<file path="src/rtl/pipeline_alu_rv.sv">
// pipeline_alu_rv: valid/ready pipelined ALU with bubble collapsing, flush and occupancy count
//   i_clk, i_rst_n       : clock and asynchronous active-low reset
//   i_a, i_b, i_opcode   : operands and operation select (S0 captures them)
//   i_valid / o_ready    : input handshake
//   i_flush              : drops every in-flight op at the next edge
//   o_result/o_zero/o_cf/o_ovf/o_valid : last stage contents
//   i_ready              : consumer accepts the output
//   o_occupancy          : registered count of valid stages
module pipeline_alu_rv #(
  parameter int WIDTH   = 8,
  parameter int LATENCY = 2
) (
  input  logic                         i_clk,
  input  logic                         i_rst_n,
  input  logic [WIDTH-1:0]             i_a,
  input  logic [WIDTH-1:0]             i_b,
  input  logic [2:0]                   i_opcode,
  input  logic                         i_valid,
  output logic                         o_ready,
  input  logic                         i_flush,
  output logic [WIDTH-1:0]             o_result,
  output logic                         o_zero,
  output logic                         o_cf,
  output logic                         o_ovf,
  output logic                         o_valid,
  input  logic                         i_ready,
  output logic [$clog2(LATENCY+1)-1:0] o_occupancy
);
  localparam int SW = $clog2(WIDTH);
  localparam int OW = $clog2(LATENCY+1);
  logic [LATENCY-1:0] v_q, v_d, ld;
  logic [WIDTH-1:0]   a_q, b_q;
  logic [2:0]         op_q;
  logic [WIDTH-1:0]   res_q [1:LATENCY-1];
  logic [LATENCY-1:1] z_q, c_q, ov_q;
  logic [OW-1:0]      occ_q, occ_d;
  logic [WIDTH-1:0]   alu_res;
  logic [WIDTH:0]     wide;
  logic [SW-1:0]      sh;
  logic               alu_c, alu_ov, accept;
  // a stage loads when empty or when the stage after it loads, so bubbles never block
  always_comb begin
    ld[LATENCY-1] = ~v_q[LATENCY-1] | i_ready;
    for (int k = LATENCY-2; k >= 0; k--) ld[k] = ~v_q[k] | ld[k+1];
  end
  assign o_ready = ld[0] & ~i_flush;
  assign accept  = i_valid & o_ready;
  always_comb begin
    v_d   = '0;
    occ_d = '0;
    if (!i_flush) begin
      v_d[0] = ld[0] ? accept : v_q[0];
      for (int k = 1; k < LATENCY; k++) v_d[k] = ld[k] ? v_q[k-1] : v_q[k];
    end
    for (int k = 0; k < LATENCY; k++) occ_d = occ_d + OW'(v_d[k]);
  end
  assign sh = b_q[SW-1:0];
  // shifts run one bit wider so the last bit shifted out lands in the extra bit
  always_comb begin
    alu_res = '0;
    alu_c   = 1'b0;
    alu_ov  = 1'b0;
    wide    = '0;
    case (op_q)
      3'b000: begin
        wide             = {1'b0, a_q} + {1'b0, b_q};
        {alu_c, alu_res} = wide;
        alu_ov           = (a_q[WIDTH-1] == b_q[WIDTH-1]) & (alu_res[WIDTH-1] != a_q[WIDTH-1]);
      end
      3'b001: begin
        wide             = {1'b0, a_q} - {1'b0, b_q};
        {alu_c, alu_res} = wide;
        alu_ov           = (a_q[WIDTH-1] != b_q[WIDTH-1]) & (alu_res[WIDTH-1] != a_q[WIDTH-1]);
      end
      3'b010: alu_res = a_q & b_q;
      3'b011: alu_res = a_q | b_q;
      3'b100: alu_res = a_q ^ b_q;
      3'b101: begin
        wide             = {1'b0, a_q} << sh;
        {alu_c, alu_res} = wide;
      end
      3'b110: begin
        wide             = {a_q, 1'b0} >> sh;
        {alu_res, alu_c} = wide;
      end
      default: alu_res = a_q;
    endcase
  end
  always_ff @(posedge i_clk or negedge i_rst_n) begin
    if (!i_rst_n) begin
      v_q   <= '0;
      occ_q <= '0;
      a_q   <= '0;
      b_q   <= '0;
      op_q  <= '0;
      z_q   <= '0;
      c_q   <= '0;
      ov_q  <= '0;
      for (int k = 1; k < LATENCY; k++) res_q[k] <= '0;
    end else begin
      v_q   <= v_d;
      occ_q <= occ_d;
      if (ld[0]) begin
        a_q  <= i_a;
        b_q  <= i_b;
        op_q <= i_opcode;
      end
      if (ld[1]) begin
        res_q[1] <= alu_res;
        z_q[1]   <= ~|alu_res;
        c_q[1]   <= alu_c;
        ov_q[1]  <= alu_ov;
      end
      for (int k = 2; k < LATENCY; k++) begin
        if (ld[k]) begin
          res_q[k] <= res_q[k-1];
          z_q[k]   <= z_q[k-1];
          c_q[k]   <= c_q[k-1];
          ov_q[k]  <= ov_q[k-1];
        end
      end
    end
  end
  assign o_result    = res_q[LATENCY-1];
  assign o_zero      = z_q[LATENCY-1];
  assign o_cf        = c_q[LATENCY-1];
  assign o_ovf       = ov_q[LATENCY-1];
  assign o_valid     = v_q[LATENCY-1];
  assign o_occupancy = occ_q;
endmodule

</file>
<file path="config.mk">
export PLATFORM = ihp-sg13g2
export DESIGN_NAME = pipeline_alu_rv
export DESIGN_NICKNAME = d
export VERILOG_FILES = /design/src/rtl/pipeline_alu_rv.sv
export SDC_FILE = /design/constraint.sdc
export NUM_CORES = 1
export LEC_CHECK = 0
export BUFFER_PORTS_ARGS = -buffer_cell sg13g2_buf_4
export CORE_MARGIN = 24
export CORE_UTILIZATION = 30
export CTS_CLUSTER_DIAMETER = 100
export DETAILED_ROUTE_END_ITERATION = 6
export PLACE_DENSITY = 0.5
export SYNTH_ARGS = -nofsm -noshare
export SYNTH_HDL_FRONTEND = slang
export SYNTH_SLANG_ARGS = --single-unit
</file>
<file path="constraint.sdc">
create_clock -name i_clk -period 2 [get_ports i_clk]
set_input_delay 0.2 -clock i_clk [delete_from_list [all_inputs] [get_ports i_clk]]
set_output_delay 0.2 -clock i_clk [all_outputs]
set_load 0.02 [all_outputs]
</file>
; Word-level counts from Yosys, hierarchy flattened
; Index checks and enable logic that the tools add are counted.
[word_totals]
reg_bits = 34
latchBits = 0
mem_bits_rw = 0
romBits = 0
input_bits = 24
output_inout_bits = 15
wordCells = 45
memories = 0
[classes]
n_addsub = 3
multipliers = 0
n_div = 0
magnitude_cmp = 0
eq_ne = 10
n_shift = 2
muxes = 6
n_bitwise = 12
reduce_logical = 3
[ops]
columns = cell, n
row1 = 8-bit case mux with 7 select lines, 1
row2 = 8-bit by 8-bit adder with 9-bit output, 1
row3 = "3-bit == test, second input constant", 3
row4 = 8-bit by 3-bit left shift with 9-bit output, 1
row5 = 9-bit by 3-bit >> shifter with 9-bit output, 1
row6 = 8-bit by 8-bit subtractor with 9-bit output, 1
row7 = 8-bit AND, 1
row8 = 8-bit bitwise OR, 1
row9 = 8-bit OR reduction, 1
row10 = 8-bit bitwise XOR, 1
row11 = "3-bit by 2-bit == test with 1-bit output, second input constant", 2
row12 = 1-bit AND, 4
row13 = 1-bit case mux with 4 select lines, 1
row14 = "3-bit by 1-bit == test with 1-bit output, second input constant", 1
row15 = 3-bit zero test, 1
row16 = 1-bit != test, 3
row17 = 1-bit inverter, 3
row18 = 1-bit by 1-bit adder with 2-bit output, 1
row19 = 1-bit two-way mux, 2
row20 = 2-bit two-way mux, 1
row21 = 1-bit bitwise OR, 2
row22 = 1-bit case mux with 2 select lines, 1
row23 = 1-bit == test, 1
row24 = 1-bit zero test, 1

; Longest topological paths before layout
; Gate-level depths: netlist (run 1).
[logic_depth]
depth_word = 8
depth_mapped = 11
mapped_depth_nobuf = 8

; Worst setup path before layout (run 1)
; No wires, ideal clock.
[synth_path]
path_kind = reg-to-reg
from = reg b_q[0]
to = reg z_q (netlist: o_zero)
setup_ps = 129
arrival_time_ps = 1358
required_time_ps = 1871
slack_ps = 513
path_stages_with_launch = 11
n_path_buf = 4
period_less_slack_ps = 1487
cell_sequence = dfrbpq_1 -> buf_8 -> buf_8 -> buf_8 -> buf_4 -> mux4_1 -> a221oi_1 -> nand3_1 -> nor4_1 -> nand4_1 -> o21ai_1
[synth_between]
elab_chain_len = 4
word_cells_on_any_way = 10
classes_between = add/sub: 2 / shift: 2 / mux: 1 / bitwise: 3 / reduce/logical: 2
[synth_rtl]
columns = item, line_no
row1 = from (decl), 32  ; logic [WIDTH-1:0] a_q, b_q;
row2 = from (signal assigned), 105  ; b_q <= i_b;
row3 = 8-bit by 8-bit subtractor with 9-bit output (tied with other cells), 71  ; wide = {1'b0, a_q} - {1'b0, b_q};
row4 = 8-bit case mux with 7 select lines (*), 64  ; case (op_q)
row5 = 8-bit OR reduction (*), 110  ; z_q[1] <= ~|alu_res;
row6 = 1-bit zero test (*), 110
row7 = "to (signal, indexed assignment)", 117  ; z_q[k] <= z_q[k-1];
row8 = to (decl), 35  ; logic [LATENCY-1:1] z_q, c_q, ov_q;
; Every way passes the cells marked *; elsewhere a longest branch is shown, timed or not.
; A chain may end at the register's enable or synchronous reset.

; Worst setup path in the final report (run 1)
; Ends and elaborated chain as after synthesis.

==> impl_metrics.csv, run 1 <==
group,metric,value,unit
yosys,most_common_cell_in_the_synthesized_netlist,"sg13g2_nand2_1",
worst_hold_path,hold_path.class,"in -> reg",
global_routing,grt_pass1_vias,3455,
critical_path,critical_path_class,"reg -> reg",
die,initial_utilization,31.1,%
clock_network,cts_root_buffer,"sg13g2_buf_8",
die,die_width,189,um
timing,report.final.hold_viol_count,0,
layout,layout-drive-gt1-share,11.2,%
global_routing,grt_first_pass_wirelength,23100,um
timing,slew-limit-headroom,79.8,%
yosys,top_cells_by_area_synth,"sg13g2_dfrbpq_1 (28%), sg13g2_mux2_1 (7.9%), sg13g2_o21ai_1 (7.2%)",
yosys,postSynthNetCount,465,
drt,drt-initial-drc-count,207,
power,p_per_area,308,mW/mm^2
yosys,avgSynthCellArea,13.5,um^2
clock_network,insertion_delay,0.17,ns
clock_network,clkTransAtPathRegs,0.03,ns
yosys,number_of_distinct_library_cell_variants_in_the_gate_level_netlist_after_synthesis,33,
global_routing,grt_overflow_total,0,
place,gp_congestion,0.514,
die,io_pins,39,
critical_path,crit_arrival,1.86,ns
clock_network,clock_tree.htree_level_count,3,
global_routing,grt_usage,5.67,%
clock_network,cts.sink_count,34,
layout,final-instance-count-excl-fill,507,
yosys,synth_area,0.00594,mm^2
clock_network,tritoncts,"done",
drt,postRouteAntennaNets,0,
drt,drc,0,
critical_path,worst_ep_required_time,2.04,ns
drt,vias_per_cell,6.65,
clock_network,clock_path_buffers,2,
layout,filler_cell_count,1297,
layout,final_net_count,527,
power,power.ir.vdd_worst,4.31,mV
timing,finalMaxSlewViolations,0,
drt,vias,3372,
power,power_leakage,805,nW
yosys,seq_area_frac_synth,28.0,%
timing,maximum_clock_skew_at_final_layout,0.00257,ns
die,core_region_area,0.0191,mm^2
timing,final_total_negative_setup_slack,0,ns
job,cap_viol_max_count,0,
timing,final_period_minus_worst_setup_slack,1.81,ns
yosys,postSynthCellCount,441,
place,placed_cells,491,
critical_path,setup.worst_path.start_class,"flip-flop",
timing,timing.fmax,0.551,GHz
clock_network,number_of_clock_buffers_inserted_by_tritoncts,9,
power,design_power_total,0.00206,W
die,core.rowCount,36,
global_routing,grt_max_degree,9,
die,tap-cell-count,0,
yosys,synthTopCellsByCount,"sg13g2_nand2_1 (50), sg13g2_o21ai_1 (47), sg13g2_dfrbpq_1 (34), sg13g2_nor2_1 (34), sg13g2_mux2_1 (26)",
status,run_status,"finished, final reports clean",
yosys,synthesis.yosys.warnings,1,
critical_path,worst-path-max-fanout,8,
layout,syn_to_final_growth,12.7,%
timing,finalHoldWorstSlack,0.168,ns
clock_network,cts_hold_repair.buffers,0,
drt,drt_pass1_iterations,4,
place,port_buffers,38,
critical_path,setup.reg_to_reg.worst_slack,0.19,ns
timing,max_slew.worst_pin.slew,0.506,ns
timing,final.period_utilization,90.7,%
yosys,yosysTopAreaCellShare,28.0,%
yosys,synth_ff_type,"sg13g2_dfrbpq_1",
timing,grt_setup_unrepaired,"false",
die,die_area,0.0356,mm^2
timing,fanout_violations,0,
critical_path,cp-end-kind,"flip-flop",
drt,wl_per_cell,29.2,um
die,fp.dieH,189,um
layout,antenna-diode-count,0,
drt,wirelength,14800,um
global_routing,grt_antenna_before_repair,0,
place,place.detailed.hpwl,11900,um
yosys,synthDominantAreaCellType,"sg13g2_dfrbpq_1",
timing,report.final.setup_viol,0,
yosys,synth.ff_latch_count,34,
## cells by family after synthesis
group / share of synthesized area (%)
and+or+nand+nor: 28.7
AOI/OAI and AO/OA: 17.9
buffers and inverters: 9.95
DFF: 28.0
muxes: 12.4
xor gates and xnor gates: 2.93
## worst max-delay path: stages, from the launching register on
cell,delay [ns]
sg13g2_dfrbpq_1,0.25
sg13g2_buf_1,0.19
sg13g2_buf_2,0.17
sg13g2_nand2b_1,0.11
sg13g2_nor2_1,0.04
sg13g2_a22oi_1,0.10
sg13g2_nand4_1,0.14
sg13g2_or4_1,0.25
sg13g2_nor4_1,0.18
sg13g2_nand4_1,0.15
sg13g2_o21ai_1,0.10
## layout make-up
cell class | count | area [um^2] | area share [%]
clock buffer | 9 | 212 | 3.17
inverter | 18 | 99.8 | 1.49
clock inverter | 6 | 32.7 | 0.488
sequential | 34 | 1670 | 24.9
multi-input combinational | 342 | 3690 | 55.1
timing repair buffer | 98 | 1000 | 14.9
## per-stage QoR
step / utilization, % / instance area (um^2) / setup WS (ns)
floorplan: - / 5940 / 0.513
global placement: 33.7 / 6440 / 0.253
detailed placement: 33.7 / 6440 / 0.184
CTS: 35.0 / 6690 / 0.179
global route: 35.0 / 6700 / 0.00286
finish: 35.0 / 6700 / 0.186
## cell usage in the layout, fill, tap and decap left out
master / Yosys / routed
sg13g2_or2_1: 5 / 5
sg13g2_and3_1: 4 / 4
sg13g2_nor2_1: 34 / 34
sg13g2_nor2b_1: 14 / 14
sg13g2_buf_1: 16 / 53
sg13g2_buf_8: 5 / 9
sg13g2_nor4_1: 7 / 7
sg13g2_nand4_1: 7 / 7
sg13g2_and4_1: 3 / 3
sg13g2_or4_1: 2 / 2
sg13g2_a21o_1: 8 / 8
sg13g2_nand2_1: 50 / 50
sg13g2_buf_4: 4 / 38
sg13g2_nand2b_2: 1 / 1
sg13g2_and2_1: 9 / 9
sg13g2_nand3b_1: 3 / 3
sg13g2_a22oi_1: 18 / 18
sg13g2_a21oi_1: 17 / 17
sg13g2_nand3_1: 20 / 20
sg13g2_buf_2: 22 / 7
sg13g2_mux2_1: 26 / 26
sg13g2_dfrbpq_1: 34 / 34
sg13g2_nor4_2: 1 / 1
sg13g2_or3_1: 1 / 1
sg13g2_xnor2_1: 6 / 6
sg13g2_mux4_1: 7 / 7
sg13g2_inv_1: 17 / 23
sg13g2_inv_2: 1 / 1
sg13g2_nand2b_1: 16 / 16
sg13g2_nor3_1: 17 / 17
sg13g2_a221oi_1: 13 / 13
sg13g2_xor2_1: 6 / 6
sg13g2_o21ai_1: 47 / 47
## timing repair
item / in CTS / in global routing
setup endpoints to repair: 0 / 1
setup buffers: 0 / 1
resized for setup: 0 / 0
## registers in the layout, summed over array words and instances (netlist names)
register	flops
a_q	8
o_occupancy	2
o_cf	1
b_q	8
v_q	2
o_result	8
op_q	3
o_zero	1
o_ovf	1
## where the power goes
part           internal, W  switching (W)
sequential        0.000980      0.0000380
clock             0.000339       0.000218
combinational     0.000223       0.000264
total              0.00154       0.000520
## path summary, 6_finish.rpt
| path | start | end | cells after the start |
|---|---|---|---|
| min | i_flush | o_occupancy[0]$_DFF_PN0_ | 2 |
| max reg2reg | b_q[0]$_DFFE_PN0P_ | o_zero$_DFFE_PN0P_ | 10 |
| max in group asynchronous | i_rst_n | b_q[2]$_DFFE_PN0P_ | 2 |
| min reg2reg | o_zero$_DFFE_PN0P_ | o_zero$_DFFE_PN0P_ | 2 |
| max | b_q[0]$_DFFE_PN0P_ | o_zero$_DFFE_PN0P_ | 10 |
| min in group asynchronous | i_rst_n | b_q[6]$_DFFE_PN0P_ | 1 |
## per-layer routing
layer / global-route usage (%) / vias up / wire length, um
Metal1: - / 1720 / -
Metal3: 9.85 / 92 / 7210
Metal4: 0.0247 / 2 / 839
Metal2: 13.1 / 1558 / 6760
Metal5: 0 / - / 13
Power figures use the tool's default switching activity.
==> inputs of run 2 (changes only) <==
- RECOVER_POWER: not set -> 50
==> run 2 against run 1 <==
Critical path depth unchanged. Fmax barely moved. Clock-buffer cell count unchanged. Power shrank 0.58%. Via count shrank 0.12%. Worst hold slack is essentially flat. Non-clock buffer count did not move.
==> impl_metrics.csv, run 2 (synthesis gave the netlist of run 1 again) <==
group,metric,value,unit
clock_network,clock_path_buffers,2,
clock_network,cts_root_buffer,"sg13g2_buf_8",
layout,antenna-diode-count,0,
timing,report.final.hold_viol_count,0,
job,cap_viol_max_count,0,
layout,layout-drive-gt1-share,9.66,%
clock_network,clkTransAtPathRegs,0.03,ns
clock_network,insertion_delay,0.17,ns
worst_hold_path,hold_path.class,"in -> reg",
global_routing,grt_usage,5.67,%
layout,final_core_utilization,34.7,%
critical_path,setup.worst_path.start_class,"flip-flop",
die,die_area,0.0356,mm^2
drt,vias_per_cell,6.64,
clock_network,cts_hold_repair.buffers,0,
timing,timing.fmax,0.551,GHz
global_routing,grt_overflow_total,0,
drt,highest_layer,"Metal5",
timing,max_slew.worst_pin.slew,0.505,ns
drt,wl_per_cell,29.2,um
global_routing,grt_pass1_vias,3455,
die,io_pins,39,
layout,final_common_cell,"sg13g2_buf_1",
critical_path,crit_arrival,1.86,ns
drt,metal2Wirelength,6820,um
clock_network,number_of_clock_buffers_inserted_by_tritoncts,9,
timing,slew-limit-headroom,79.8,%
drt,wirelength,14800,um
global_routing,grt_first_pass_wirelength,23100,um
timing,worst_slack,0.186,ns
die,initial_utilization,31.1,%
drt,dr_wl_metal4,789,um
timing,fanout_violations,0,
die,die_width,189,um
critical_path,worst_ep_required_time,2.04,ns
clock_network,tritoncts,"done",
drt,vias,3368,
critical_path,cp-end-kind,"flip-flop",
layout,layout_common_cells,"sg13g2_buf_1 (61), sg13g2_nand2_1 (50), sg13g2_o21ai_1 (47)",
die,core_region_area,0.0191,mm^2
die,core.rowCount,36,
status,run_status,"finished, final reports clean",
timing,final_period_minus_worst_setup_slack,1.81,ns
worst_hold_path,hold-path-cell-count,2,
critical_path,r2r.worst_path.cells,10,
place,gp_congestion,0.514,
drt,drt_pass1_iterations,4,
critical_path,critical_path_class,"reg -> reg",
clock_network,total_of_cells_resized_after_clock_tree_synthesis,0,
timing,report.final.setup_viol,0,
critical_path,worst-path-max-fanout,8,
power,power_leakage,807,nW
drt,wl_metal3,7200,um
timing,final_total_negative_setup_slack,0,ns
place,place.detailed.hpwl,11900,um
clock_network,cts.sink_count,34,
die,tap-cell-count,0,
drt,drt-initial-drc-count,206,
timing,maximum_clock_skew_at_final_layout,0.00256,ns
timing,grt_setup_unrepaired,"false",
power,power.ir.vdd_worst,4.30,mV
timing,finalMaxSlewViolations,0,
layout,syn_to_final_growth,11.7,%
drt,drc,0,
place,port_buffers,38,
die,fp.dieH,189,um
global_routing,grt_max_degree,9,
drt,postRouteAntennaNets,0,
clock_network,clock_tree.htree_level_count,3,
global_routing,grt_antenna_before_repair,0,
timing,final.period_utilization,90.7,%
power,p_per_area,309,mW/mm^2
layout,final_net_count,527,
place,dpl_worst_slack,0.184,ns
## run 2: critical path: stages (launching register included)
cell and delay [ns]:
sg13g2_dfrbpq_1 0.25, sg13g2_buf_1 0.19, sg13g2_buf_2 0.17, sg13g2_nand2b_1 0.11, sg13g2_nor2_1 0.04, sg13g2_a22oi_1 0.10
sg13g2_nand4_1 0.14, sg13g2_or4_1 0.25, sg13g2_nor4_1 0.18, sg13g2_nand4_1 0.15, sg13g2_o21ai_1 0.10
## run 2: metal layers
| layer | vias up | GRT usage, % |
|---|---|---|
| Metal3 | 90 | 9.85 |
| Metal2 | 1557 | 13.1 |
| Metal5 | - | 0 |
| Metal4 | 2 | 0.0247 |
| Metal1 | 1719 | - |
## run 2: through the flow
stage	area [um^2]	total power [W]	hold WS, ns	instances
final	6640	0.00205	0.168	507
after global placement	6440	0.00151	0.281	491
after global routing	6640	0.00216	0.157	507
after detailed placement	6440	0.00151	0.282	491
after floorplan	5940	0.00135	0.256	441
after CTS	6690	0.00208	0.153	506
## run 2: final cells by class
class	instances	area (um^2)
multi-input cells	342	3690
flip-flops and latches	34	1670
fillers	1303	12500
repair buffers	98	942
inverters	18	99.8
clock buffers	9	212
clock inverters	6	32.7
## run 2: path summary, 6_finish.rpt
| check | start | end | slack, ns |
|---|---|---|---|
| min in group asynchronous | i_rst_n | b_q[6]$_DFFE_PN0P_ | 0.42 |
| max in group asynchronous | i_rst_n | b_q[2]$_DFFE_PN0P_ | 1.27 |
| worst max-delay path | b_q[0]$_DFFE_PN0P_ | o_zero$_DFFE_PN0P_ | 0.19 |
| worst min register to register | o_result[1]$_DFFE_PN0P_ | o_result[1]$_DFFE_PN0P_ | 0.29 |
| worst max register to register | b_q[0]$_DFFE_PN0P_ | o_zero$_DFFE_PN0P_ | 0.19 |
| worst min-delay path | i_flush | o_occupancy[0]$_DFF_PN0_ | 0.17 |
## run 2: what timing repair did
action,4_1_cts,5_1_grt
setup endpoints to repair,0,1
setup buffers,0,1
hold endpoints to repair,0,0
## run 2: report_power, final
| part | total [W] | switching [W] | internal, W |
|---|---|---|---|
| Combinational | 0.000475 | 0.000264 | 0.000211 |
| Sequential | 0.00102 | 0.0000369 | 0.000980 |
| Clock | 0.000558 | 0.000218 | 0.000339 |
| Total | 0.00205 | 0.000519 | 0.00153 |
==> inputs of run 3 (changes only) <==
- CAP_MARGIN: not set -> 30
- CORE_UTILIZATION: 30 -> 40
- PLACE_DENSITY: 0.5 -> 0.62
==> run 3 against run 2 <==
Largest power group unchanged. Power shrank 9.8%. First-iteration DRC count is 55% higher. Worst hold slack worse by 0.060 ns. Non-clock buffer count down 2.
==> impl_metrics.csv, run 3 (synthesis gave the netlist of run 1 again) <==
group,metric,value,unit
clock_network,number_of_clock_buffers_inserted_by_tritoncts,9,
critical_path,critical_path_class,"reg -> reg",
clock_network,cts_hold_repair.buffers,0,
die,die_area,0.0289,mm^2
critical_path,worst_path_largest_cell_delay,0.26,ns
timing,report.final.hold_viol_count,0,
power,power.ir.vdd_worst,5.53,mV
power,power_leakage,510,nW
clock_network,tritoncts,"done",
critical_path,critical_path.endpoint,"o_zero$_DFFE_PN0P_",
die,initial_utilization,41.8,%
status,run_status,"finished, final reports clean",
layout,layout-drive-gt1-share,9.31,%
drt,drc,0,
critical_path,worst-path-max-fanout,8,
critical_path,r2r.worst_path.cells,9,
critical_path,crit_slowest_cell,"sg13g2_or4_1",
critical_path,cp-end-kind,"flip-flop",
die,core.rowCount,31,
worst_hold_path,worst_hold_startpoint,"i_flush",
global_routing,grt_first_pass_wirelength,21900,um
layout,final_net_count,525,
place,place.detailed.hpwl,11100,um
clock_network,cts.sink_count,34,
clock_network,insertion_delay,0.24,ns
place,port_buffers,38,
drt,postRouteAntennaNets,0,
die,core_region_area,0.0142,mm^2
die,die_width,170,um
power,power_frac_comb,25.7,%
clock_network,clock_tree.htree_level_count,3,
place,gp_congestion,0.490,
critical_path,setup.worst_path.start_class,"flip-flop",
drt,vias,3435,
timing,final.period_utilization,90.4,%
critical_path,worst_ep_required_time,2.10,ns
clock_network,clkTransAtPathRegs,0.05,ns
drt,wirelength,13900,um
timing,slew-limit-headroom,81.9,%
die,fp.dieH,170,um
global_routing,grt_overflow_total,0,
timing,finalHoldWorstSlack,0.108,ns
clock_network,clock_path_buffers,2,
layout,antenna-diode-count,0,
job,cap_viol_max_count,0,
power,power.share.sequential,54.8,%
layout,layout_common_cells,"sg13g2_buf_1 (61), sg13g2_nand2_1 (50), sg13g2_o21ai_1 (47)",
drt,vias_per_cell,6.80,
global_routing,grt_antenna_before_repair,0,
timing,final_period_minus_worst_setup_slack,1.81,ns
power,power.share.clock,19.5,%
die,tap-cell-count,0,
timing,grt_setup_unrepaired,"false",
timing,timing.fmax,0.553,GHz
critical_path,worst_r2r_endpoint,"o_zero$_DFFE_PN0P_",
layout,syn_to_final_growth,10.1,%
timing,fanout_violations,0,
timing,max_slew.worst_pin.slew,0.455,ns
global_routing,grt_usage,6.62,%
timing,report.final.setup_viol,0,
timing,maximum_clock_skew_at_final_layout,0.0127,ns
die,io_pins,39,
drt,drt_pass1_iterations,4,
timing,final_total_negative_setup_slack,0,ns
layout,final_common_cell,"sg13g2_buf_1",
critical_path,crit_arrival,1.91,ns
worst_hold_path,hold_path.class,"in -> reg",
critical_path,worstSetupStartpoint,"b_q[0]$_DFFE_PN0P_",
power,switching_share,26.4,%
critical_path,r2r-start,"b_q[0]$_DFFE_PN0P_",
global_routing,grt_pass1_vias,3304,
power,p_per_area,283,mW/mm^2
drt,drt-initial-drc-count,319,
timing,finalMaxSlewViolations,0,
drt,wl_per_cell,27.5,um
clock_network,cts_root_buffer,"sg13g2_buf_4",
power,internal-power,0.00136,W
global_routing,grt_max_degree,9,
critical_path,path_cells,"buf_1 -> mux2_1 -> mux2_1 -> nand2_1 -> nand4_1 -> or4_1 -> nor4_1 -> nand4_1 -> o21ai_1",
critical_path,setup.reg_to_reg.worst_slack,0.19,ns
power,p_switching,0.000488,W
==> run 3: area by class of cell <==
| type | count | area [um^2] |
|---|---|---|
| Clock buffer | 9 | 131 |
| Clock inverter | 6 | 32.7 |
| Fill cell | 898 | 7690 |
| Multi-Input combinational cell | 342 | 3690 |
| Inverter | 18 | 99.8 |
| Timing Repair Buffer | 96 | 929 |
| Sequential cell | 34 | 1670 |
==> run 3: metrics by stage <==
stage	worst slack [ns]	total power, W	utilization [%]	instances	area [um^2]
after detailed placement	0.206	0.00150	45.2	489	6430
after global placement	0.247	0.00150	45.2	489	6430
after global routing	0.0117	0.00195	46.0	505	6540
final	0.191	0.00185	46.0	505	6540
after CTS	0.182	0.00187	46.3	504	6590
after floorplan	0.513	0.00135	-	441	5940
==> run 3: power by group through the flow <==
stage | clock network, W | logic (W) | registers [W]
global placement | 0 | 0.000475 | 0.00102
CTS | 0.000372 | 0.000481 | 0.00102
floorplan | 0 | 0.000323 | 0.00102
detailed placement | 0 | 0.000479 | 0.00102
finish | 0.000361 | 0.000475 | 0.00101
global route | 0.000403 | 0.000522 | 0.00102
==> run 3: worst min-delay path by stage <==
stage | endpoint | slack [ns] | cells after the start
3_3_place_gp | o_result[1]$_DFFE_PN0P_ | 0.28 | 2
3_5_place_dp | o_zero$_DFFE_PN0P_ | 0.29 | 2
4_1_cts | v_q[1]$_DFF_PN0_ | 0.1 | 2
5_1_grt | o_occupancy[0]$_DFF_PN0_ | 0.09 | 2
6_report | o_occupancy[0]$_DFF_PN0_ | 0.11 | 2
2_1_floorplan | o_occupancy[0]$_DFF_PN0_ | 0.26 | 1
==> run 3: routing by layer <==
metal | vias to the layer above | GRT usage (%) | wire (um)
Metal5 | - | 0 | 10
Metal3 | 133 | 10.9 | 6440
Metal2 | 1580 | 16.2 | 6790
Metal1 | 1718 | - | -
Metal4 | 4 | 0 | 631
==> run 3: timing repair <==
item | in CTS | in global routing
gates resized for setup | 0 | 1
setup endpoints to repair | 0 | 1
setup buffers | 0 | 1
==> run 3: critical path: cells and delay by family, from the launching register on <==
kind,cells,cell delay (ns)
mux,2,0.36
flops,1,0.24
compound gates,1,0.10
simple gates,5,0.75
buf+inv,1,0.23
